### config.mk
export PLATFORM = asap7
export DESIGN_NAME = data_mem_wr_ctrl
export DESIGN_NICKNAME = d
export VERILOG_FILES = /design/src/rtl/data_mem_wr_ctrl.sv
export SDC_FILE = /design/constraint.sdc
export NUM_CORES = 1
export LEC_CHECK = 0
export ABC_CLOCK_PERIOD_IN_PS = 400
export BUFFER_PORTS_ARGS = -buffer_cell BUFx4_ASAP7_75t_R
export CORE_ASPECT_RATIO = 1.75
export CORE_MARGIN = 1
export CORE_UTILIZATION = 50
export CORNER = TC
export CTS_BUF_LIST = BUFx4_ASAP7_75t_R
export DETAILED_ROUTE_END_ITERATION = 12
export HOLD_SLACK_MARGIN = 3.0
export PLACE_DENSITY = 0.77
export REMOVE_ABC_BUFFERS = 1
export SKIP_LAST_GASP = 1
export SYNTH_ARGS = -nofsm -noshare
export SYNTH_HDL_FRONTEND = slang
export SYNTH_SLANG_ARGS = --single-unit
### constraint.sdc
# times in ps, capacitances in fF
create_clock -name clk -period 400 [get_ports clk]
set_input_delay 20 -clock clk [delete_from_list [all_inputs] [get_ports clk]]
set_output_delay 20 -clock clk [all_outputs]
set_load 0.5 [all_outputs]
### src/rtl/data_mem_wr_ctrl.sv
// Store-side memory write controller: one store in flight, byte-lane steering,
// alignment check, programmable write latency and a held write response.

module data_mem_wr_lane #(
  parameter int LANE = 0
) (
  input  logic [1:0]  ofs,
  input  logic [1:0]  size,
  input  logic [31:0] data,
  output logic        mask,
  output logic [7:0]  lane_byte
);
  // Byte index within the right-justified source that lands on this lane.
  logic [1:0] rel;
  assign rel = 2'(LANE) - ofs;

  always_comb begin
    mask = 1'b0;
    case (size)
      2'd0:    mask = (rel == 2'd0);
      2'd1:    mask = (rel <= 2'd1);
      2'd2:    mask = 1'b1;
      default: mask = 1'b0;
    endcase
    lane_byte = mask ? data[{rel, 3'b000} +: 8] : 8'h00;
  end
endmodule

module data_mem_wr_ctrl #(
  parameter int WR_LAT = 2,
  parameter int ADDR_W = 32,
  parameter int DATA_W = 32
) (
  input  logic              clk,
  input  logic              rst,
  input  logic              req_valid,
  output logic              req_ready,
  input  logic [ADDR_W-1:0] req_addr,
  input  logic [DATA_W-1:0] req_data,
  input  logic [1:0]        req_size,
  output logic              resp_valid,
  input  logic              resp_ready,
  output logic              resp_err,
  output logic              wr_en,
  output logic [ADDR_W-1:0] wr_addr,
  output logic [DATA_W-1:0] wr_data,
  output logic [3:0]        wr_mask,
  output logic [15:0]       wr_cnt
);
  localparam int NUM_LANES = DATA_W / 8;
  localparam logic [3:0] LAT_M1 = (WR_LAT > 0) ? 4'(WR_LAT - 1) : 4'd0;

  typedef enum logic [1:0] {IDLE, WAIT, WRITE, RESP} state_e;

  state_e state, state_nxt;
  logic [3:0] cnt;
  logic       accept, req_err;
  logic [NUM_LANES-1:0]        lane_mask;
  logic [NUM_LANES-1:0][7:0]   lane_data;

  for (genvar i = 0; i < NUM_LANES; i++) begin : g_lane
    data_mem_wr_lane #(.LANE(i)) u_lane (
      .ofs       (req_addr[1:0]),
      .size      (req_size),
      .data      (req_data),
      .mask      (lane_mask[i]),
      .lane_byte (lane_data[i])
    );
  end

  assign req_err = (req_size == 2'd3) ||
                   (req_size == 2'd1 && req_addr[0]) ||
                   (req_size == 2'd2 && req_addr[1:0] != 2'd0);

  // Handshake outputs are forced low while reset is held.
  assign req_ready  = rst && (state == IDLE);
  assign resp_valid = rst && (state == RESP);
  assign wr_en      = rst && (state == WRITE);
  assign accept     = req_valid && req_ready;

  always_comb begin
    state_nxt = state;
    case (state)
      IDLE:  if (accept) state_nxt = req_err ? RESP : ((WR_LAT > 0) ? WAIT : WRITE);
      WAIT:  if (cnt == 4'd0) state_nxt = WRITE;
      WRITE: state_nxt = RESP;
      RESP:  if (resp_ready) state_nxt = IDLE;
      default: state_nxt = IDLE;
    endcase
  end

  always_ff @(posedge clk or negedge rst) begin
    if (!rst) begin
      state    <= IDLE;
      cnt      <= 4'd0;
      wr_addr  <= '0;
      wr_data  <= '0;
      wr_mask  <= 4'd0;
      resp_err <= 1'b0;
      wr_cnt   <= 16'd0;
    end else begin
      state <= state_nxt;
      if (accept) begin
        cnt      <= LAT_M1;
        wr_addr  <= {req_addr[ADDR_W-1:2], 2'b00};
        wr_data  <= lane_data;
        wr_mask  <= lane_mask;
        resp_err <= req_err;
      end else if (state == WAIT && cnt != 4'd0) begin
        cnt <= cnt - 4'd1;
      end
      if (state == WRITE) wr_cnt <= wr_cnt + 16'd1;
    end
  end
endmodule

==> impl_metrics.toml, run 1 <==
[layout]
design_area_um2 = 98.90
final_cell_mix = "BUFx4, INVx1, DFFASRHQNx1, TIEHIx1"
final_nets = 884
fillers = 751
final_util = 0.6803
antennaDiodeCount = 0
final_layout_size_suffix_gt1_frac = 0.4078
final_common_cell = "BUFx4"
syn_to_final_growth_pct = 34.93

[clocking]
htreeDepth = 3
root_buffer = "BUFx4"
clk_pin_slew_ps = 28
cts_setup_buffers = 0
postCtsResizedCells = 0
clk_path_buf_depth = 2
tritoncts = "built"
cts_buffers = 9
clock-sinks = 89
insertion_delay_ps = 65
hold_buffers = 37

[drt]
wire_per_inst_um = 1.731
drtIter0Drc = 119
drt_wl_total_um = 1622
viasPerCell = 6.097
m3WireLength_um = 867
first_pass_iters = 3
vias = 5713
antenna_left = 0
wl_m4_um = 157
drt-m2-wl_um = 512
remaining_drc_errors = 0

[global_routing]
grt_pass1_vias = 5536
grt_max_degree = 62
grt_usage = 0.09950
overflow = 0
grt_pass1_wl_um = 2569

[power_and_ir_drop]
leakagePower_uw = 0.07261
clkPwrFrac = 0.144
p_per_area_nw_per_um2 = 10480
p_seq_frac = 0.403
p_sw_frac = 0.3200
combPwrFrac = 0.453
switchingPower_uw = 331.5
peakVddDrop_v = 0.003949
p_int_uw = 704.5

[die]
start_util = 0.5042
ioPinCount = 158
num_rows = 59
die_h_um = 18.02
core-area_um2 = 145.4
fp.dieW_um = 11.15
die_area_um2 = 200.9

[logic_synthesis]
synth_cells = 548
ys_seq_area_frac = 0.4603
synth_cell_types = 27
yosys_warnings = 1
synth-seq-cells = 89
synth_top_area_cell = "DFFASRHQNx1"
synthTopCellsByArea = "DFFASRHQNx1, OA211x2, INVx1"
yosysTopAreaCellShare = 0.4603
synthesis.area_um2 = 73.29
syn-mean-instance-area_um2 = 0.1337

[setup_path]
crit_arrival_ps = 357
crit_type = "reg2reg"
end_kind = "register"
cp-start-kind = "register"
r2r_setup_slack_ps = 92
critPathRequiredTime_ps = 450
critPathMaxFanout = 13

[timing]
tns_ps = 0
max_clock_freq_mhz = 3249
hold_ws_ps = 5.863
finalCriticalPeriod_ps = 307.8
worstMarginPinSlew_ps = 185.7
timing.slew.headroom = 0.4197
hold_viol_final = 0
drv_slew = 0
rsz0062_at_grt = "false"
setup_viol = 0
min_period_over_period = 0.7695
setup_slack_ps = 92.20
fin_skew_ps = 4.049

[run]
drv_cap = 0

[placement]
pre_cts_slack_ps = 99.76
dpl.hpwl_um = 1210
place_area_um2 = 94.54
gp_congestion = 0.5474
io_buffers = 155

[outcome]
outcome = "finished, final reports clean"

[hold_path]
min_path_type = "in2reg"
-- routing by layer --
metal	up-vias	GRT usage	share of wire
M1	2208	-	-
M7	-	0	0
M6	0	0	0
M2	3078	0.1971	0.32
M5	0	0.03548	0.052
M4	88	0.02870	0.097
M3	339	0.2222	0.53
-- final cells by class --
| type | instances | area [µm²] | share of cell area |
|---|---|---|---|
| clock inverter | 7 | 0.6707 | 0.006782 |
| timing repair buffer | 200 | 19.32 | 0.1953 |
| tie | 91 | 3.980 | 0.04025 |
| sequential | 89 | 33.74 | 0.3411 |
| clock buffer | 9 | 0.9185 | 0.009288 |
| inverter | 123 | 5.380 | 0.05440 |
| tap | 118 | 3.441 | 0.03479 |
| multi-input combinational | 300 | 31.45 | 0.3180 |
-- path summary, 6_finish.rpt --
kind / from / endpoint / depth (start not counted)
max in group asynchronous: rst / wr_data[11] / 3
min in group asynchronous: rst / wr_addr[12] / 3
hold / removal: req_data[19] / wr_data[27] / 4
setup reg to reg: state[0] / wr_cnt[7] / 4
hold reg to reg: wr_cnt[15] / wr_cnt[15] / 2
setup / recovery: state[0] / wr_cnt[7] / 4
-- state kept, by name, indices dropped and copies added, names as in the netlist --
register / count
wr_mask: 4
state: 2
cnt: 4
resp_err: 1
wr_cnt: 16
wr_data: 32
wr_addr: 30
-- Yosys cell counts --
library cell	count
AND2x2	44
AND3x1	7
AND4x1	2
AO21x1	47
AO22x1	23
AO32x1	9
AOI211x1	9
BUFx2	31
BUFx3	1
BUFx6f	2
DFFASRHQNx1	89
INVx1	123
NAND2x1	27
NAND2x2	1
NOR2x1	25
OA211x2	47
OA21x2	10
OA22x2	1
OAI21x1	4
OR2x2	10
OR3x1	9
OR4x1	7
OR5x1	4
TIEHIx1	1
TIELOx1	1
XNOR2x1	9
XNOR2x2	5
-- kinds of logic (layout without fill, tap and decap cells) --
family	Yosys count	in the layout	synth area share
flops	89	89	0.4603
buf+inv	157	339	0.1094
xor+xnor	14	14	0.03242
other cells	2	91	0.001194
compound gates	150	150	0.2302
simple gates	136	136	0.1665
-- worst max-delay path: stages (launching register included) --
cell         delay [ps]
DFFASRHQNx1          95
INVx1                28
OR5x1                80
OR5x1                58
XNOR2x2              30
-- power groups by stage --
stage	Sequential, µW	Clock [µW]	Combinational (µW)
2_1_floorplan	419	0	236
3_3_place_gp	423	0	459
3_5_place_dp	426	0	463
4_1_cts	418	151	473
5_1_grt	422	159	494
6_report	417	149	470
-- metrics by stage --
stage          total power [µW]  cells
3_5_place_dp              888.9    883
6_report                   1036    937
3_3_place_gp              882.5    883
5_1_grt                    1075    937
4_1_cts                    1042    936
2_1_floorplan             654.5    603
No activity file was read; power rests on OpenSTA's default activity.
==> inputs of run 2 (changes only) <==
- ABC_CLOCK_PERIOD_IN_PS: 400 -> 247
- PLACE_DENSITY: 0.77 -> 0.8
- clock period: 400 -> 247 ps (I/O delays scaled with it)
==> run 2 against run 1 <==
- the run now ends with negative setup slack unresolved
- first-iteration DRC count rose by 34%
- wire length grew 7.5%
- maximum frequency rose by 21%
- critical path depth grew 1
- critical endpoint is now wr_cnt[12]
- highest routed layer unchanged
==> impl_metrics.toml, run 2 (same netlist as run 1, synthesis figures left out) <==
[run]
drv_cap = 0

[die]
num_rows = 59
core-area_um2 = 145.4
start_util = 0.5042
fp.dieW_um = 11.15
die_area_um2 = 200.9
ioPinCount = 158
die_h_um = 18.02

[power_and_ir_drop]
p_seq_frac = 0.377
p_per_area_nw_per_um2 = 16790
p_sw_frac = 0.3165
leakagePower_uw = 0.07869
clkPwrFrac = 0.133
combPwrFrac = 0.489
peakVddDrop_v = 0.006253
p_int_uw = 1186
switchingPower_uw = 549.1

[hold_path]
min_path_type = "in2reg"
hp-start = "req_addr[15]"
hold_path_end = "wr_addr[15]"
hold_depth = 4

[clocking]
clk_pin_slew_ps = 28
clk_path_buf_depth = 2
clock-sinks = 89
root_buffer = "BUFx4"
insertion_delay_ps = 65
tritoncts = "built"
htreeDepth = 3
cts_buffers = 9

[timing]
max_clock_freq_mhz = 3946
setup_slack_ps = -6.407
hold_ws_ps = 6.213
fin_skew_ps = 5.375
timing.slew.headroom = 0.5406
setup_viol = 2
hold_viol_final = 0
finalCriticalPeriod_ps = 253.4
drv_slew = 0
rsz0062_at_grt = "true"
tns_ps = -10.59
worstMarginPinSlew_ps = 147.0
min_period_over_period = 1.026

[setup_path]
crit_path_start = "state[1]"
r2r_setup_slack_ps = -6
crit_type = "reg2reg"
end_kind = "register"
cp_num_buf_inv = 2
reg2reg_to = "wr_cnt[12]"
cp-start-kind = "register"
critPathRequiredTime_ps = 294
cpLargestDelayFamily = "simple AND/OR/NAND/NOR gates"
cp_slowest_cell = "DFFASRHQNx1"
cpPeakStageDelay_ps = 66
critPathMaxFanout = 11
path_cells = "BUFx3 > OR5x1 > BUFx6f > OR5x1 > XNOR2x1"
cpMostUsedCell = "OR5x1"
r2r_start = "state[1]"
crit_arrival_ps = 301
ff2ff_path_depth = 5

[outcome]
outcome = "complete, but fails checks"
violations = "negative setup slack"

[layout]
design_area_um2 = 103.3
seqCellArea_um2 = 33.74
final_common_cell = "BUFx4"
syn_to_final_growth_pct = 40.96
final_cell_mix = "BUFx4, INVx1, DFFASRHQNx1, TIEHIx1, BUFx2"
fillers = 722
largest_reg_flops = 32
final_nets = 931
antennaDiodeCount = 0
regMostFlops = "wr_data"
final_layout_size_suffix_gt1_frac = 0.4446
instances_no_fill = 984
multi_input_area_um2 = 31.94
largest_registers = "wr_data: 32 flops, wr_addr: 30 flops, wr_cnt: 16 flops"

[placement]
place_area_um2 = 96.67
pre_cts_slack_ps = -3.086
dpl.hpwl_um = 1288
io_buffers = 155
gp_congestion = 0.5325
dp.cells = 904

[drt]
drt_wl_total_um = 1744
remaining_drc_errors = 0
drtIter0Drc = 160
wire_per_inst_um = 1.772
vias = 6039
antenna_left = 0
viasPerCell = 6.137
first_pass_iters = 3

[global_routing]
grt_pass1_vias = 5875
overflow = 0
grt_max_degree = 48
grt_usage = 0.1053
grt_pass1_wl_um = 2753
run 2: changes by cell type in the layout (fill, tap and decap cells not counted), moves of 2 or more:
cell    change
BUFx2      +21
BUFx3      +15
BUFx6f      +7
INVx2       +3
OA21x2      +3
INVx1       -2
run 2: worst max path at each step:
stage / depth (start not counted) / end / slack [ps]
after global routing: 5 / wr_cnt[15] / -9
after CTS: 5 / wr_cnt[12] / -3
after floorplan: 4 / wr_data[18] / -74
final: 5 / wr_cnt[12] / -6
after global placement: 4 / wr_cnt[12] / 3
after detailed placement: 4 / wr_cnt[15] / -3
run 2: what timing repair did:
action                                  in CTS  in global routing
endpoints found under the hold margin      130                 13
hold buffers                                46                 13
pin swaps                                    1                  1
endpoints found under the setup margin       5                 59
resized for setup                            2                 10
setup buffers                                3                  0
cloned                                       0                  3
run 2: layout make-up:
type | instances | share of cell area
tie | 91 | 0.03853
multi-input combinational | 303 | 0.3092
clock inverter | 7 | 0.005645
timing repair buffer | 244 | 0.2255
clock buffer | 9 | 0.008891
inverter | 123 | 0.05236
sequential | 89 | 0.3266
tap | 118 | 0.03331
run 2: metrics by stage:
stage,power [µW],utilization
after global placement,1469,0.6649
after global routing,1798,0.7107
after CTS,1729,0.7003
after floorplan,1060,-
after detailed placement,1483,0.6649
final,1735,0.7107
run 2: metal layers:
layer  track usage  vias up  wire [µm]
M6               0        0          0
M2          0.2050     3263        540
M3          0.2452      381        982
M5         0.03201        0         71
M4         0.02587       86        150
M1               -     2309          -
M7               0        -          0
run 2: power by group through the flow:
stage / clock network, µW / registers, µW / logic, µW
after floorplan: 0 / 678 / 382
after global placement: 0 / 665 / 804
after detailed placement: 0 / 669 / 815
after CTS: 233 / 655 / 841
after global routing: 245 / 662 / 891
final: 231 / 654 / 849
run 2: worst min-delay path, stage by stage:
cell,delay [ps]
BUFx2,15
BUFx4,24
AND2x2,20
AO21x1,18
==> inputs of run 3 (changes only) <==
- CORE_UTILIZATION: 50 -> 49
- CTS_BUF_LIST: BUFx4_ASAP7_75t_R -> default
- PLACE_DENSITY: 0.8 -> 0.79
==> run 3 against run 2 <==
- the flow now finishes without violations
- clock skew decreased by 1.1 ps
- clock-buffer cell count increased by 4
- non-clock buffer count increased by 6
- largest power group unchanged
- core utilization increased by 0.37 points
- sequential cell count unchanged
- global-route usage decreased by 0.33 points
- largest cell class unchanged
- via count increased by 0.36%
==> impl_metrics.toml, run 3 (same netlist as run 1, synthesis figures left out) <==
[layout]
final_nets = 938
fillers = 719
largest_reg_flops = 32
syn_to_final_growth_pct = 42.53
final_cell_mix = "BUFx4, INVx1, DFFASRHQNx1, TIEHIx1, BUFx2"
final_util = 0.7144
instances_no_fill = 991
final_common_cell = "BUFx4"
regMostFlops = "wr_data"
final_layout_size_suffix_gt1_frac = 0.4490
antennaDiodeCount = 0
largest_registers = "wr_data: 32 flops, wr_addr: 30 flops, wr_cnt: 16 flops"

[die]
core-area_um2 = 146.2
num_rows = 59
fp.dieW_um = 11.25
ioPinCount = 158
die_area_um2 = 204.4
die_h_um = 18.18
start_util = 0.5012

[clocking]
tritoncts = "built"
cts_buffers = 9
insertion_delay_ps = 65
htreeDepth = 3
clk_pin_slew_ps = 26
root_buffer = "BUFx4"
clk_path_buf_depth = 2
clock-sinks = 89

[placement]
dpl.hpwl_um = 1264
gp_congestion = 0.5637
io_buffers = 155
pre_cts_slack_ps = -2.763
dp.cells = 903

[drt]
wire_per_inst_um = 1.779
vias = 6061
drtIter0Drc = 149
antenna_left = 0
viasPerCell = 6.116
first_pass_iters = 3
drt_wl_total_um = 1763
remaining_drc_errors = 0

[timing]
finalCriticalPeriod_ps = 243.3
max_clock_freq_mhz = 4111
tns_ps = 0
setup_viol = 0
drv_slew = 0
setup_slack_ps = 3.749
timing.slew.headroom = 0.5035
worstMarginPinSlew_ps = 158.9
fin_skew_ps = 4.226
min_period_over_period = 0.9848
rsz0062_at_grt = "true"
hold_viol_final = 0

[hold_path]
min_path_type = "in2reg"
hp-start = "req_addr[5]"

[global_routing]
grt_max_degree = 89
grt_pass1_vias = 5807
grt_usage = 0.1019
overflow = 0
grt_pass1_wl_um = 2682

[setup_path]
critPathMaxFanout = 8
crit_arrival_ps = 291
critPathRequiredTime_ps = 295
crit_path_start = "state[1]"
cp-start-kind = "register"
crit_type = "reg2reg"
end_kind = "register"
r2r_start = "state[1]"

[power_and_ir_drop]
power.total_uw = 1787
leakagePower_uw = 0.08094
p_per_area_nw_per_um2 = 17110
peakVddDrop_v = 0.006562

[run]
drv_cap = 0

[outcome]
outcome = "finished, final reports clean"
-- run 3: per-stage QoR --
stage / hold WS, ps / instance area, µm²
4_1_cts: 3.101 / 102.5
2_1_floorplan: -8.813 / 74.55
6_report: 6.577 / 104.5
5_1_grt: 3.080 / 104.5
3_5_place_dp: 14.07 / 96.75
3_3_place_gp: 13.64 / 96.75
-- run 3: layout make-up --
class | count | area [µm²] | share of cell area
Multi-Input combinational cell | 304 | 32.06 | 0.3069
Clock buffer | 13 | 1.575 | 0.01507
Sequential cell | 89 | 33.74 | 0.3230
Tap cell | 118 | 3.441 | 0.03294
Timing Repair Buffer | 250 | 24.01 | 0.2299
Inverter | 123 | 5.409 | 0.05178
Clock inverter | 3 | 0.2479 | 0.002373
Tie cell | 91 | 3.980 | 0.03810
-- run 3: per-layer routing --
layer  GRT usage  up-vias  wire length, µm
M2        0.1943     3272              516
M3        0.2321      378              979
M6             0        0                0
M1             -     2324                -
M7             0        -                0
M4       0.03579       87              184
M5       0.03243        0               82
-- run 3: final timing paths --
| check | depth (start not counted) | to | slack, ps |
|---|---|---|---|
| worst min register to register | 2 | wr_cnt[15] | 65 |
| worst max-delay path | 5 | wr_cnt[8] | 4 |
| worst min-delay path | 4 | wr_addr[5] | 7 |
| max in group asynchronous | 5 | wr_data[6] | 162 |
| min in group asynchronous | 5 | resp_err | 16 |
| worst max register to register | 5 | wr_cnt[8] | 4 |
-- run 3: critical path, cell delays in order, from the launching register on --
cell	delay, ps
DFFASRHQNx1	70
OR5x1	55
BUFx6f	24
BUFx3	19
OR4x1	42
XNOR2x1	14
-- run 3: report_power, final --
group          switching [µW]  internal (µW)  leakage (µW)  total (µW)
registers                54.1            598        0.0144         652
logic                     345            526        0.0643         870
clock network             142            123       0.00228         264
-- run 3: repair_timing --
action                     4_1_cts  5_1_grt
setup endpoints to repair        5       64
pin swaps                        3        5
hold endpoints to repair       130       13
hold buffers                    47       13
gates cloned                     0        4
gates resized for setup          3        9
setup buffers                    4        5
